[src/rtl/alu_pkg.sv]
// alu_pkg: definitions shared by the ALU sharing arbiter and its users.
//   ALUOP_W      : width of an ALU opcode
//   ALU_*        : opcode encodings (passed through the arbiter unchanged)
//   arb_state_e  : arbiter FSM states
package alu_pkg;

  localparam int ALUOP_W = 5;

  localparam logic [ALUOP_W-1:0] ALU_AND  = 5'b00000;
  localparam logic [ALUOP_W-1:0] ALU_OR   = 5'b00001;
  localparam logic [ALUOP_W-1:0] ALU_ADD  = 5'b00010;
  localparam logic [ALUOP_W-1:0] ALU_SLT  = 5'b00011;
  localparam logic [ALUOP_W-1:0] ALU_XOR  = 5'b00100;
  localparam logic [ALUOP_W-1:0] ALU_SLTU = 5'b00101;
  localparam logic [ALUOP_W-1:0] ALU_SRL  = 5'b00110;
  localparam logic [ALUOP_W-1:0] ALU_SLL  = 5'b00111;
  localparam logic [ALUOP_W-1:0] ALU_SRA  = 5'b01000;
  localparam logic [ALUOP_W-1:0] ALU_SUB  = 5'b10010;

  typedef enum logic [1:0] {
    ARB_IDLE = 2'd0,
    ARB_EXEC = 2'd1,
    ARB_RESP = 2'd2
  } arb_state_e;

endpackage

[src/rtl/rr_arbiter.sv]
// rr_arbiter: purely combinational round-robin pick.
//   req_i  : request vector
//   ptr_i  : highest-priority index this cycle (must be < NREQ)
//   gnt_o  : one-hot grant, zero when no request
//   idx_o  : index of the granted requester (0 when none)
//   any_o  : at least one request present
module rr_arbiter #(
  parameter int NREQ  = 2,
  parameter int IDX_W = 1
) (
  input  logic [NREQ-1:0]  req_i,
  input  logic [IDX_W-1:0] ptr_i,
  output logic [NREQ-1:0]  gnt_o,
  output logic [IDX_W-1:0] idx_o,
  output logic             any_o
);

  logic [2*NREQ-1:0] req_dbl_s;
  logic [NREQ-1:0]   req_rot_s;
  logic [IDX_W:0]    sum_s;
  logic              found_s;

  // Rotate the request vector so ptr_i sits at bit 0, take the lowest set
  // bit, then map the rotated position back to an absolute index mod NREQ.
  always_comb begin
    req_dbl_s = {req_i, req_i} >> ptr_i;
    req_rot_s = req_dbl_s[NREQ-1:0];
    sum_s     = '0;
    found_s   = 1'b0;
    idx_o     = '0;
    for (int i = 0; i < NREQ; i++) begin
      if (!found_s && req_rot_s[i]) begin
        found_s = 1'b1;
        sum_s   = {1'b0, ptr_i} + (IDX_W+1)'(i);
        if (sum_s >= (IDX_W+1)'(NREQ)) begin
          sum_s = sum_s - (IDX_W+1)'(NREQ);
        end else begin
          sum_s = sum_s;
        end
        idx_o = sum_s[IDX_W-1:0];
      end else begin
        found_s = found_s;
      end
    end
    any_o = found_s;
    gnt_o = found_s ? ({{(NREQ-1){1'b0}}, 1'b1} << idx_o) : '0;
  end

endmodule

[src/rtl/alu_share_arb.sv]
// alu_share_arb: shares one combinational ALU between NREQ requesters.
//   clk_i, rst_i           : clock, synchronous active-high reset
//   req_valid_i/ready_o    : per-requester request handshake
//   req_aluop_i/a_i/b_i    : packed per-requester opcode and operands
//   rsp_valid_o/ready_i    : per-requester response handshake
//   rsp_result_o           : shared result, qualified by rsp_valid_o
//   alu_op_o/a_o/b_o       : registered operands towards the ALU
//   alu_result_i           : combinational ALU result
// One operation is in flight at a time: IDLE (accept) -> EXEC -> RESP.
module alu_share_arb
  import alu_pkg::*;
#(
  parameter int NREQ  = 2,
  parameter int WIDTH = 32
) (
  input  logic                    clk_i,
  input  logic                    rst_i,
  input  logic [NREQ-1:0]         req_valid_i,
  output logic [NREQ-1:0]         req_ready_o,
  input  logic [NREQ*ALUOP_W-1:0] req_aluop_i,
  input  logic [NREQ*WIDTH-1:0]   req_a_i,
  input  logic [NREQ*WIDTH-1:0]   req_b_i,
  output logic [NREQ-1:0]         rsp_valid_o,
  input  logic [NREQ-1:0]         rsp_ready_i,
  output logic [WIDTH-1:0]        rsp_result_o,
  output logic [ALUOP_W-1:0]      alu_op_o,
  output logic [WIDTH-1:0]        alu_a_o,
  output logic [WIDTH-1:0]        alu_b_o,
  input  logic [WIDTH-1:0]        alu_result_i
);

  localparam int IDX_W = (NREQ > 1) ? $clog2(NREQ) : 1;
  localparam logic [IDX_W-1:0] LAST_IDX = IDX_W'(NREQ - 1);
  localparam logic [NREQ-1:0]  ONE_HOT0 = {{(NREQ-1){1'b0}}, 1'b1};

  arb_state_e          state_q, state_d;
  logic [IDX_W-1:0]    rr_ptr_q, rr_ptr_d;
  logic [IDX_W-1:0]    grant_q, grant_d;
  logic [ALUOP_W-1:0]  op_q, op_d;
  logic [WIDTH-1:0]    a_q, a_d;
  logic [WIDTH-1:0]    b_q, b_d;
  logic [WIDTH-1:0]    result_q, result_d;
  logic [NREQ-1:0]     rsp_valid_q, rsp_valid_d;

  logic [NREQ-1:0]     arb_gnt_s;
  logic [IDX_W-1:0]    arb_idx_s;
  logic                arb_any_s;
  logic [ALUOP_W-1:0]  sel_op_s;
  logic [WIDTH-1:0]    sel_a_s;
  logic [WIDTH-1:0]    sel_b_s;

  rr_arbiter #(
    .NREQ  (NREQ),
    .IDX_W (IDX_W)
  ) u_rr_arbiter (
    .req_i (req_valid_i),
    .ptr_i (rr_ptr_q),
    .gnt_o (arb_gnt_s),
    .idx_o (arb_idx_s),
    .any_o (arb_any_s)
  );

  // Grant is only visible while idle; EXEC/RESP never accept a request.
  assign req_ready_o  = (state_q == ARB_IDLE) ? arb_gnt_s : '0;
  assign rsp_valid_o  = rsp_valid_q;
  assign rsp_result_o = result_q;
  assign alu_op_o     = op_q;
  assign alu_a_o      = a_q;
  assign alu_b_o      = b_q;

  // AND-OR mux of the granted requester's opcode and operands.
  always_comb begin
    sel_op_s = '0;
    sel_a_s  = '0;
    sel_b_s  = '0;
    for (int k = 0; k < NREQ; k++) begin
      sel_op_s = sel_op_s | (req_aluop_i[k*ALUOP_W +: ALUOP_W] & {ALUOP_W{arb_gnt_s[k]}});
      sel_a_s  = sel_a_s  | (req_a_i[k*WIDTH +: WIDTH] & {WIDTH{arb_gnt_s[k]}});
      sel_b_s  = sel_b_s  | (req_b_i[k*WIDTH +: WIDTH] & {WIDTH{arb_gnt_s[k]}});
    end
  end

  // FSM next state plus latch/result/response updates.
  always_comb begin
    state_d     = state_q;
    rr_ptr_d    = rr_ptr_q;
    grant_d     = grant_q;
    op_d        = op_q;
    a_d         = a_q;
    b_d         = b_q;
    result_d    = result_q;
    rsp_valid_d = rsp_valid_q;
    case (state_q)
      ARB_IDLE: begin
        // A grant is a handshake: ready equals the grant while idle.
        if (arb_any_s) begin
          op_d     = sel_op_s;
          a_d      = sel_a_s;
          b_d      = sel_b_s;
          grant_d  = arb_idx_s;
          rr_ptr_d = (arb_idx_s == LAST_IDX) ? '0 : (arb_idx_s + IDX_W'(1));
          state_d  = ARB_EXEC;
        end else begin
          state_d  = ARB_IDLE;
        end
      end
      ARB_EXEC: begin
        result_d    = alu_result_i;
        rsp_valid_d = ONE_HOT0 << grant_q;
        state_d     = ARB_RESP;
      end
      ARB_RESP: begin
        // Only the owner's ready bit can complete the response.
        if (|(rsp_ready_i & rsp_valid_q)) begin
          rsp_valid_d = '0;
          state_d     = ARB_IDLE;
        end else begin
          state_d     = ARB_RESP;
        end
      end
      default: begin
        rsp_valid_d = '0;
        state_d     = ARB_IDLE;
      end
    endcase
  end

  // State registers with synchronous reset; reset drops any operation in flight.
  always_ff @(posedge clk_i) begin
    if (rst_i) begin
      state_q     <= ARB_IDLE;
      rr_ptr_q    <= '0;
      grant_q     <= '0;
      op_q        <= '0;
      a_q         <= '0;
      b_q         <= '0;
      result_q    <= '0;
      rsp_valid_q <= '0;
    end else begin
      state_q     <= state_d;
      rr_ptr_q    <= rr_ptr_d;
      grant_q     <= grant_d;
      op_q        <= op_d;
      a_q         <= a_d;
      b_q         <= b_d;
      result_q    <= result_d;
      rsp_valid_q <= rsp_valid_d;
    end
  end

endmodule

[config.mk]
export PLATFORM = ihp-sg13g2
export DESIGN_NAME = alu_share_arb
export DESIGN_NICKNAME = d
export VERILOG_FILES = /design/src/rtl/alu_pkg.sv /design/src/rtl/rr_arbiter.sv /design/src/rtl/alu_share_arb.sv
export SDC_FILE = /design/constraint.sdc
export NUM_CORES = 1
export LEC_CHECK = 0
export BUFFER_PORTS_ARGS = -buffer_cell sg13g2_buf_2
export CORE_MARGIN = 18
export CORE_UTILIZATION = 50
export CTS_CLUSTER_DIAMETER = 50
export CTS_CLUSTER_SIZE = 8
export DETAILED_ROUTE_END_ITERATION = 6
export GPL_ROUTABILITY_DRIVEN = 0
export PLACE_DENSITY = 0.8
export SLEW_MARGIN = 30
export SYNTH_ARGS = -nofsm -noshare
export SYNTH_HDL_FRONTEND = slang
export SYNTH_SLANG_ARGS = --single-unit
[constraint.sdc]
create_clock -name clk_i -period 1.4 [get_ports clk_i]
set_input_delay 0.28 -clock clk_i [delete_from_list [all_inputs] [get_ports clk_i]]
set_output_delay 0.28 -clock clk_i [all_outputs]
set_load 0.01 [all_outputs]
==> impl_summary.md, run 1 <==
GRT
The global-route Metal2 utilization is a little over a quarter. The global-route layer with the greatest usage is Metal2. The number of antenna violations at the first check in global routing is 0. The overall global routing resource usage is 11.4%.

The pin count of the biggest net entering global routing is 17. The Metal4 global-route usage is 0.571%. The via count of the first global-routing pass was 6697. The total overflow reported by the global router is 0. The global-route wire length before repair is 44.7 mm. In the global route stage, Metal3 resource usage came out at between 10% and 20%.

Floorplan
The floorplan step defined a core boundary enclosing 0.0221 mm². The initial utilization of the core area, before any placement, comes to 51.1%. The number of rows in the core area is 39. The die covers 0.0347 mm².

The number of well taps is 0. The die boundary width is 186 µm. The top-level port count is roughly 280.

The die is 186 µm tall.

Yosys
The multiplexer share of the synthesized area is 0%. The largest family of logic cells by synthesized area is compound AO/OA/AOI/OAI gates. The post-synthesis share of cell area spent on xor and xnor gates is 0%. The predominant post-synthesis flop cell is sg13g2_dfrbpq_1. The most frequent cell after synthesis is sg13g2_a221oi_1. For this run, the number of Yosys warnings is 1. For this run, the register share of the synthesized area comes to 46.5%. The number of storage elements in the synthesis netlist is 107. The mean post-synth cell area is 16.9 µm². The cell taking the most area after synthesis is sg13g2_dfrbpq_1. The share of the synthesized area in compound gates (AO/OA/AOI/OAI) is 21.1%.

Summing every instance area after synthesis gives approximately 0.011 mm². Sorting the synthesized cells by how often they occur yields 138 x sg13g2_a221oi_1, 107 x sg13g2_dfrbpq_1, 71 x sg13g2_inv_1, 71 x sg13g2_nand3_1, 70 x sg13g2_and2_1. In this run the biggest area consumer among cell types represents 46.5% of the synthesized area.

After Yosys synthesis, and, or, nand and nor cells account for between 10% and 20% of the synthesized area. In this run, distinct cell masters in the synthesized netlist total 24. By area the synthesized netlist is led by sg13g2_dfrbpq_1 46%, sg13g2_a221oi_1 18%, sg13g2_nand3_1 5.7%. The cell count after synthesis came out at approximately 670.

STA
Derived from the worst setup path, the maximum achievable clock frequency is 762 MHz. Setup violations remaining at the end of the flow were counted as 0. In the final timing run, aggregate negative setup slack is 0 ns. Setup repair after global routing left no endpoint under its margin.

The number of failing hold endpoints at the final stage is 0. Of the available clock period, the critical path in the final layout requires 93.8%. The max-fanout violation count is 1. The clock period could shrink to 1.31 ns. The actual transition at the worst max-transition pin is approximately 0.22 ns. The setup skew after layout is 0.00412 ns. In this run the tightest slew margin relative to its limit is 91.4%. The max-slew violation count came to 0.

Clock tree
The CTS H-tree depth is 4. The clock edge transition at the registers on the reported setup and hold paths is 0.03 ns. Clock latency on the worst-skew pair, taken at its later pin, is 0.30 ns. CTS saw ~110 sinks. The number of clock buffers added by TritonCTS is 17. The cell sitting at the root of the clock tree is a sg13g2_buf_8. The hold-fix buffer count after cts is 0. No sink is reached through more buffers than the 2 on the longest clock path. TritonCTS built the clock tree.

Run status
The final reports fail on fanout limit. The run finished, with violations left.

Pwr
The worst supply voltage drop on vdd is 0.0172 V. The power per standard cell area is 576 mW/mm². The leakage power figure is between 500 and 600 nW.

Final layout
The repair_antennas step left the layout with diodes totalling 0. The layout cell share with drive strength beyond 1 is 29.2%. Cells fill 68.5% of the core in the end. The net count reported at finish is 1297.

The count of cells in the finished layout, fillers not included, comes to 1124. From synthesis to final layout, the design area changed by 34.0%. The filler cell count in the final layout is 1098.

Detailed routing
After detailed routing, the total wire length is about 30 mm. For this run, the detailed router's first-pass iteration total came to 4. The number of vias in the routed layout is 6398. The violation count after the first detailed-routing iteration is 443. Once detail routing completed, the nets flagged for antenna violations numbered 0. Dividing the detail-routed wire length by the instance count gives around 27 µm.

The via density per instance is 5.69. The number of design rule violations left after detail routing is 0.

Worst setup path
The worst register-to-register path begins at state_q[1]. The maximum fanout along the worst path is 8. STA classifies the critical path endpoint as an output port. For the worst setup path, the data arrival time is 1.03 ns. The worst setup path startpoint is rr_ptr_q. The required time at the endpoint of the critical path is 1.12 ns. The launching element type of the critical path is a flop.

The worst setup path is of the reg -> out kind.

Placement
Buffers placed on the I/O ports in this run total 280. After detailed placement, the design holds a cell count of about 1100. The placed wire-length estimate after detailed placement is 25.2 mm.

Worst hold path
The start point of the worst hold path is alu_result_i[15]. The path class of the lowest-slack min-delay path is in -> reg.

Run
The tool flagged a number of max-cap violations equal to 0.
placed cells by master, fill, tap and decap left out, drive strengths merged:
| master | n |
|---|---|
| a21oi | 38 |
| a221oi | 138 |
| and2 | 70 |
| and3 | 1 |
| buf | 430 |
| dfrbpq | 107 |
| inv | 78 |
| nand2 | 66 |
| nand2b | 3 |
| nand3 | 71 |
| nand3b | 2 |
| nor2 | 4 |
| nor2b | 4 |
| nor3 | 1 |
| o21ai | 3 |
| or2 | 1 |
| tiehi | 107 |
worst max-delay path: stages (launching register included):
cell             delay, ns
sg13g2_dfrbpq_1       0.20
sg13g2_nand2b_1       0.10
sg13g2_buf_4          0.13
sg13g2_nand3_1        0.16
sg13g2_inv_1          0.06
sg13g2_buf_2          0.09
through the flow:
stage | instance area [µm²] | setup slack, ns | hold slack, ns | total power, mW
after floorplan | 12100 | 0.394 | 0.278 | 5.65
after global placement | 14300 | 0.175 | 0.286 | 6.10
after detailed placement | 14300 | 0.134 | 0.289 | 6.13
after CTS | 15100 | 0.00373 | 0.129 | 8.74
after global routing | 15100 | 0.00125 | 0.134 | 9.03
final | 15100 | 0.0873 | 0.151 | 8.71
sequential cells by signal, indices dropped and copies added, names as in the netlist:
name	flops
alu_a_o	32
alu_b_o	32
alu_op_o	5
grant_q	1
rr_ptr_q	1
rsp_result_o	32
rsp_valid_o	2
state_q	2
final timing paths:
kind,depth (start not counted),end,slack [ns]
max reg2reg,5,alu_b_o[28],0.28
min reg2reg,2,rsp_result_o[16],0.30
max,5,req_ready_o[1],0.09
min,3,rsp_result_o[15],0.15
report_power, final:
part           internal [mW]  total, mW  switching (mW)
sequential              4.56       4.68           0.119
clock                   1.72       2.60           0.875
combinational          0.641       1.43           0.792
what timing repair did:
item | 4_1_cts | 5_1_grt
endpoints found under the setup margin | 1 | 1
setup buffers | 1 | 0
gates resized for setup | 0 | 2
endpoints found under the hold margin | 0 | 0
pin swaps | 1 | 1
final cells by class:
class | count | area [µm²] | share of cell area, %
Clock buffer | 17 | 749 | 4.96
Clock inverter | 5 | 27.2 | 0.180
Inverter | 73 | 408 | 2.70
Multi-Input combinational cell | 402 | 4290 | 28.4
Sequential cell | 107 | 5240 | 34.7
Tie cell | 107 | 777 | 5.14
Timing Repair Buffer | 413 | 3620 | 24.0
cell families (layout without fill, tap and decap cells):
kind of cell	after synthesis	after routing
simple gates	223	223
compound gates	179	179
buf+inv	156	508
flops	107	107
other cells	1	107
layer usage:
| layer | wire length, µm | vias to the layer above | share of wire, % |
|---|---|---|---|
| Metal1 | - | 3312 | - |
| Metal2 | 15100 | 2882 | 50 |
| Metal3 | 13700 | 202 | 46 |
| Metal4 | 1190 | 2 | 4.0 |
| Metal5 | 8 | - | 0.027 |
Note: power is estimated with default switching activity, not from simulation.
==> inputs of run 2 (changes only) <==
--- a/config.mk
+++ b/config.mk
@@ -12,6 +12,7 @@
 export CTS_CLUSTER_SIZE = 8
 export DETAILED_ROUTE_END_ITERATION = 6
 export GPL_ROUTABILITY_DRIVEN = 0
+export MAX_ROUTING_LAYER = Metal4
 export PLACE_DENSITY = 0.8
 export SLEW_MARGIN = 30
 export SYNTH_ARGS = -nofsm -noshare
==> constraint.sdc (replaced) <==
create_clock -name clk_i -period 1.4 [get_ports clk_i]
set_input_delay 0.21 -clock clk_i [delete_from_list [all_inputs] [get_ports clk_i]]
set_output_delay 0.21 -clock clk_i [all_outputs]
set_load 0.01 [all_outputs]
==> run 2 against run 1 <==
  * The flow still finishes with violations (fanout limit)
  * Flip-flop and latch count unchanged
  * Count of clock-buffer cells in the layout unchanged
  * Hold slack got worse by 0.066 ns
  * Via count decreased by 1.3%
  * Final cell count decreased by 0.44%
  * Setup slack improved by 0.083 ns
  * Register-to-register slack about the same
  * First-iteration DRC count decreased by 10%
  * Highest routed layer is now Metal4
==> impl_summary.md, run 2 (same netlist as run 1, synthesis figures left out) <==
Run status
Run status: finished, violations left (unchanged). Violated checks: fanout limit (unchanged).

Final layout
The count of inserted antenna diode cells came to 0 (unchanged). The area taken by flip-flops and latches was 0.00524 mm² (unchanged). The layout cell share with drive strength beyond 1 is 29.0% (was 29.2%).

The filler cell count in the final layout came to 1091 (was 1098). The layout overhead on the synthesized area is 33.9% (was 34.0%). The final design instance area without fill is 0.0151 mm² (about the same). The net count reported at finish is 1292 (was 1297). Leading cell types in the layout, fill and taps excluded: 295 x sg13g2_buf_2, 138 x sg13g2_a221oi_1, 107 x sg13g2_dfrbpq_1, 107 x sg13g2_tiehi, 105 x sg13g2_buf_1 (was 298 x sg13g2_buf_2, 138 x sg13g2_a221oi_1, 107 x sg13g2_dfrbpq_1, 107 x sg13g2_tiehi, 107 x sg13g2_buf_1).

The area of the multi-input gates is 0.00429 mm² (unchanged). The most common library cell in the layout ignoring fill and taps is sg13g2_buf_2 (unchanged).

STA
RSZ-0062 raised after global routing: false (unchanged). The number of failing hold endpoints at the final stage is 0 (unchanged). The final number of setup-violating endpoints is 0 (unchanged). The worst slew margin relative to its limit is 90.9% (was 91.4%).

The accumulated negative setup slack is 0 ns (unchanged). The setup skew after layout was 0.00597 ns (was 0.00412 ns). The clock period minus worst slack came to 1.23 ns (was 1.31 ns). The actual transition at the worst max-transition pin is 0.229 ns (was 0.216 ns). The max-fanout violation count is 1 (unchanged).

The max-slew violation count came to 0 (unchanged). The ratio of final minimum period to clock period is 87.8% (was 93.8%). The highest attainable clock frequency is 813 MHz (was 762 MHz).

Worst setup path
The launching element type of the critical path is a flop (unchanged). The register-to-register path setup slack was 0.29 ns (was 0.28 ns). The worst stage delay on the critical path came to 0.19 ns (was 0.20 ns). The number of buffer and inverter stages on the critical path came to 3 (unchanged). Chain of cells forming the critical path: nand2b_1 > buf_2 > nand3_1 > inv_1 > buf_2 (was nand2b_1 > buf_4 > nand3_1 > inv_1 > buf_2).

The required time at the endpoint of the critical path is 1.19 ns (was 1.12 ns). The worst reg2reg path depth was 5 (unchanged). The critical path capture point type is an output port (unchanged). The endpoint of the lowest-slack register-to-register path is alu_a_o[11] (was alu_b_o[28]). The cell seen most often among critical-path stages is sg13g2_buf_2. The data arrival time of the critical path came to 1.02 ns (was 1.03 ns). The maximum fanout along the worst path came to 8 (unchanged).

The reg-to-reg critical path startpoint is state_q[1] (unchanged). The type of the worst setup path is reg -> out (unchanged). The master of the slowest instance on the critical path is sg13g2_dfrbpq_1 (unchanged). The family with the most delay on the worst path is buffers and inverters (unchanged).

Pwr
The power per standard cell area is 577 mW/mm² (was 576 mW/mm²). The overall power of the completed layout was 8.72 mW (was 8.71 mW). The worst supply voltage drop on vdd is 0.0155 V (was 0.0172 V).

The leakage power figure is 533 nW (was 534 nW).

Floorplan
The number of rows in the core area is 39 (unchanged). The core outline area is 0.0221 mm² (unchanged). The top-level port count was 281 (unchanged). The height of the die is 186 µm (unchanged).

The effective utilization at floorplan came to 51.1% (unchanged). The total die area was 0.0347 mm² (unchanged). The die boundary width is 186 µm (unchanged).

The number of well taps is 0 (unchanged).

GRT
The pin count of the biggest net entering global routing is 17 (unchanged). The number of antenna violations at the first check in global routing is 0 (unchanged). The total overflow reported by the global router is 0 (unchanged). The overall global routing resource usage was 15.8% (was 11.4%). The global-route wire length before repair came to 45.1 mm (was 44.7 mm). The via count of the first global-routing pass came to 6582 (was 6697).

Placement
The placed wire-length estimate after detailed placement is 25.3 mm (was 25.2 mm). The total placed instance area is 0.0143 mm² (about the same). The number of buffer cells added on primary ports is 280 (unchanged).

Detailed routing
The total routed wirelength is 30.2 mm (was 30.0 mm). The violation count after the first detailed-routing iteration is 398 (was 443). The via density per instance is 5.64 (was 5.69).

The count of TritonRoute iterations in the first routing pass is 5 (was 4). The number of design rule violations left after detail routing is 0 (unchanged). The wire length per cell is 27.0 µm (was 26.7 µm). The number of vias in the routed layout came to 6313 (was 6398). The number of routed nets with antenna violations is 0 (unchanged).

Clock tree
The TritonCTS buffer count was 17 (unchanged). The number of buffers between clock root and the deepest sink is 2 (unchanged). The buffers inserted during post-CTS setup optimization is 0 (was 1). The clock tree root buffer cell is sg13g2_buf_8 (unchanged). The clock latency at the later pin of the worst-skew pair was 0.30 ns (about the same).

The clock edge transition at the registers on the reported setup and hold paths is 0.03 ns (about the same). The number of sinks handled by clock tree synthesis is 107 (unchanged). The CTS tree is done (unchanged). The number of gates given a new drive strength after cts came to 0 (unchanged). The hold-fix buffer count after cts came to 0 (unchanged). The CTS H-tree depth came to 4 (unchanged).

Worst hold path
The hold path endpoint is rsp_result_o[27] (was rsp_result_o[15]). The start point of the worst hold path is alu_result_i[27] (was alu_result_i[15]). The number of cells traversed by the worst hold path is 3 (unchanged). The path class of the lowest-slack min-delay path is in -> reg (unchanged).

Run
The number of maximum-capacitance violations is 0 (unchanged).
-- run 2: cell types whose count changed in the layout (fill, tap and decap cells not counted), sizes merged --
cell	delta
buf	-5
-- run 2: stage by stage --
| stage | instances | hold WS (ns) | setup slack [ns] | utilization, % |
|---|---|---|---|---|
| 2_1_floorplan | 772 | 0.278 | 0.515 | - |
| 3_3_place_gp | 1097 | 0.283 | 0.185 | 64.9 |
| 3_5_place_dp | 1097 | 0.290 | 0.133 | 64.9 |
| 4_1_cts | 1119 | 0.0597 | 0.0900 | 68.4 |
| 5_1_grt | 1119 | 0.0632 | 0.0618 | 68.4 |
| 6_report | 1119 | 0.0855 | 0.171 | 68.4 |
-- run 2: worst register-to-register path: stages, from the launching register on --
cell and delay (ns):
sg13g2_dfrbpq_1 0.23, sg13g2_or2_2 0.19, sg13g2_buf_8 0.12, sg13g2_buf_1 0.15, sg13g2_a221oi_1 0.08, sg13g2_a221oi_1 0.19
-- run 2: final cells by class --
class | instances | area share, %
inverters | 73 | 2.70
clock inverters | 5 | 0.180
clock buffers | 17 | 4.96
repair buffers | 408 | 23.9
tie cells | 107 | 5.14
multi-input cells | 402 | 28.4
flip-flops and latches | 107 | 34.7
-- run 2: worst max path at each step --
| stage | start | end | cells past startpoint |
|---|---|---|---|
| floorplan | req_valid_i[1] | alu_a_o[0] | 6 |
| global placement | req_valid_i[1] | alu_b_o[17] | 6 |
| detailed placement | req_valid_i[0] | alu_b_o[23] | 6 |
| CTS | rr_ptr_q | req_ready_o[1] | 5 |
| global route | rr_ptr_q | req_ready_o[1] | 5 |
| finish | rr_ptr_q | req_ready_o[1] | 5 |
-- run 2: routing by layer --
| metal | wire length, µm | part of all wire (%) | global-route usage, % |
|---|---|---|---|
| Metal4 | 1210 | 4.0 | 0.402 |
| Metal2 | 15200 | 50 | 27.3 |
| Metal3 | 13800 | 46 | 18.8 |
| Metal5 | 0 | 0 | - |
-- run 2: power breakdown --
group	switching [mW]	total (mW)	internal [mW]
sequential	0.119	4.68	4.56
combinational	0.795	1.44	0.648
clock	0.878	2.60	1.72
==> inputs of run 3 (changes only) <==
--- a/config.mk
+++ b/config.mk
@@ -7,13 +7,13 @@
 export LEC_CHECK = 0
 export BUFFER_PORTS_ARGS = -buffer_cell sg13g2_buf_2
 export CORE_MARGIN = 18
-export CORE_UTILIZATION = 50
+export CORE_UTILIZATION = 54
 export CTS_CLUSTER_DIAMETER = 50
 export CTS_CLUSTER_SIZE = 8
 export DETAILED_ROUTE_END_ITERATION = 6
 export GPL_ROUTABILITY_DRIVEN = 0
 export MAX_ROUTING_LAYER = Metal4
-export PLACE_DENSITY = 0.8
+export PLACE_DENSITY = 0.86
 export SLEW_MARGIN = 30
 export SYNTH_ARGS = -nofsm -noshare
 export SYNTH_HDL_FRONTEND = slang
==> run 3 against run 2 <==
  * The flow still finishes with violations (fanout limit)
  * Register-to-register slack got worse by 0.06 ns
  * Sequential power about the same
  * Clock skew increased by 0.0053 ns
  * Power increased by 0.31%
  * Largest cell class unchanged
  * Largest power group unchanged
  * Highest routed layer unchanged
==> impl_summary.md, run 3 (same netlist as run 1, synthesis figures left out) <==
Detailed routing
The Metal3 wire length came to 13.5 mm (was 13.8 mm). The number of vias in the routed layout was 6463 (was 6313). The violation count after the first detailed-routing iteration is 477 (was 398).

The Metal2 wire length came to 16.0 mm (was 15.2 mm). The wire length per cell is 27.3 µm (was 27.0 µm). The count of TritonRoute iterations in the first routing pass is 5 (unchanged). The Metal4 wire length is 1.36 mm (was 1.21 mm).

The number of design rule violations left after detail routing is 0 (unchanged). The number of routed nets with antenna violations is 0 (unchanged). The total routed wirelength came to 30.8 mm (was 30.2 mm). The via density per instance came to 5.72 (was 5.64).

Final layout
The count of inserted antenna diode cells is 0 (unchanged). The layout cell share with drive strength beyond 1 is 28.5% (was 29.0%). The core utilization of the finished layout was 73.2% (was 68.4%). The final design instance area without fill is 0.0151 mm² (about the same). The most common library cell in the layout ignoring fill and taps is sg13g2_buf_2 (unchanged).

Leading cell types in the layout, fill and taps excluded: 293 x sg13g2_buf_2, 138 x sg13g2_a221oi_1, 118 x sg13g2_buf_1 (was 295 x sg13g2_buf_2, 138 x sg13g2_a221oi_1, 107 x sg13g2_dfrbpq_1, 107 x sg13g2_tiehi, 105 x sg13g2_buf_1). The post-layout instance count excluding filler cells is 1129 (was 1119). The layout overhead on the synthesized area is 34.2% (was 33.9%).

The net count reported at finish is 1302 (was 1292).

Clock tree
The clock tree root buffer cell is sg13g2_buf_8 (unchanged). The TritonCTS buffer count is 17 (unchanged). The CTS tree is done (unchanged). The number of sinks handled by clock tree synthesis came to 107 (unchanged). The clock edge transition at the registers on the reported setup and hold paths was 0.03 ns (about the same). The buffers inserted during post-CTS setup optimization came to 0 (unchanged). The number of buffers between clock root and the deepest sink is 2 (unchanged). The hold-fix buffer count after cts is 0 (unchanged).

The CTS H-tree depth is 4 (unchanged). The number of gates given a new drive strength after cts is 0 (unchanged). The clock latency at the later pin of the worst-skew pair came to 0.29 ns (was 0.30 ns).

Worst setup path
The register-to-register path setup slack is 0.23 ns (was 0.29 ns). The critical path capture point type is an output port (unchanged). Chain of cells forming the critical path: nand2b_1 > buf_2 > nand3_1 > inv_1 > buf_2 (unchanged).

The type of the worst setup path is reg -> out (unchanged). The worst stage delay on the critical path is 0.20 ns (was 0.19 ns). The data arrival time of the critical path is 1.00 ns (was 1.02 ns). The maximum fanout along the worst path came to 8 (unchanged). The launching element type of the critical path is a flop (unchanged).

The master of the slowest instance on the critical path is sg13g2_dfrbpq_1 (unchanged). The required time at the endpoint of the critical path is 1.19 ns (about the same). The cell seen most often among critical-path stages is sg13g2_buf_2 (unchanged).

Placement
The placed wire-length estimate after detailed placement is 25.7 mm (was 25.3 mm). The number of buffer cells added on primary ports is 280 (unchanged). The placed cell count is 1107 (was 1097). The total placed instance area was 0.0144 mm² (was 0.0143 mm²). The pre-CTS setup slack is 0.160 ns (was 0.133 ns).

Run
The number of maximum-capacitance violations was 0 (unchanged).

Floorplan
The die boundary width is 181 µm (was 186 µm). The effective utilization at floorplan is 54.5% (was 51.1%). The top-level port count is 281 (unchanged). The number of well taps is 0 (unchanged). The number of rows in the core area is 38 (was 39). The total die area was 0.0326 mm² (was 0.0347 mm²). The height of the die is 181 µm (was 186 µm). The core outline area is 0.0207 mm² (was 0.0221 mm²).

Pwr
The leakage power figure came to 449 nW (was 533 nW). The power per standard cell area is 578 mW/mm² (was 577 mW/mm²). The worst supply voltage drop on vdd is 0.00438 V (was 0.0155 V).

GRT
The number of antenna violations at the first check in global routing was 0 (unchanged). The global-route wire length before repair is 46.1 mm (was 45.1 mm). The total overflow reported by the global router came to 0 (unchanged).

The via count of the first global-routing pass is 6541 (was 6582). The overall global routing resource usage was 17.0% (was 15.8%). The pin count of the biggest net entering global routing was 17 (unchanged).

STA
The accumulated negative setup slack is 0 ns (unchanged). The least setup slack across all paths after layout came to 0.190 ns (was 0.171 ns). The ratio of final minimum period to clock period is 86.4% (was 87.8%).

The max-slew violation count is 0 (unchanged). The max-fanout violation count is 1 (unchanged). The actual transition at the worst max-transition pin was 0.302 ns (was 0.229 ns). RSZ-0062 raised after global routing: false (unchanged). The highest attainable clock frequency is 827 MHz (was 813 MHz). The final number of setup-violating endpoints came to 0 (unchanged). The number of failing hold endpoints at the final stage was 0 (unchanged). The setup skew after layout is 0.0112 ns (was 0.00597 ns). The clock period minus worst slack is 1.21 ns (was 1.23 ns).

The worst slew margin relative to its limit is 87.9% (was 90.9%).

Run status
Violated checks: fanout limit (unchanged). Run status: finished, violations left (unchanged).

Worst hold path
The path class of the lowest-slack min-delay path is in -> reg (unchanged).
run 3: worst max-delay path, delay by kind of cell (launching register included):
| kind | cells | cell delay, ns |
|---|---|---|
| AND/OR/NAND/NOR | 2 | 0.22 |
| flip-flops | 1 | 0.20 |
| buffers and inverters | 3 | 0.30 |
run 3: path summary, 6_finish.rpt:
path	depth (start not counted)	from	endpoint
setup / recovery	5	rr_ptr_q	req_ready_o[1]
hold / removal	3	alu_result_i[14]	rsp_result_o[14]
setup reg to reg	5	state_q[1]	alu_b_o[28]
hold reg to reg	2	rsp_result_o[14]	rsp_result_o[14]
run 3: cell type report:
type | instances | area [µm²]
tie cells | 107 | 777
flip-flops and latches | 107 | 5240
inverters | 73 | 408
clock inverters | 5 | 27.2
fillers | 965 | 5540
multi-input cells | 402 | 4290
clock buffers | 17 | 749
repair buffers | 418 | 3640
run 3: power breakdown:
| group | total (mW) | switching [mW] | internal, mW |
|---|---|---|---|
| clock | 2.61 | 0.893 | 1.72 |
| combinational | 1.46 | 0.811 | 0.645 |
| sequential | 4.68 | 0.118 | 4.56 |
run 3: per-stage QoR:
stage | total power, mW | hold WS [ns]
after floorplan | 5.65 | 0.278
after global placement | 6.11 | 0.284
after detailed placement | 6.15 | 0.289
after CTS | 8.78 | 0.0716
after global routing | 9.06 | 0.0591
final | 8.74 | 0.0838
run 3: per-layer routing:
metal   share of wire, %  global-route usage (%)  up-vias
Metal5                 0                       -        -
Metal4               4.4                   0.357        0
Metal2                52                    31.2     2910
Metal1                 -                       -     3317
Metal3                44                    18.9      236
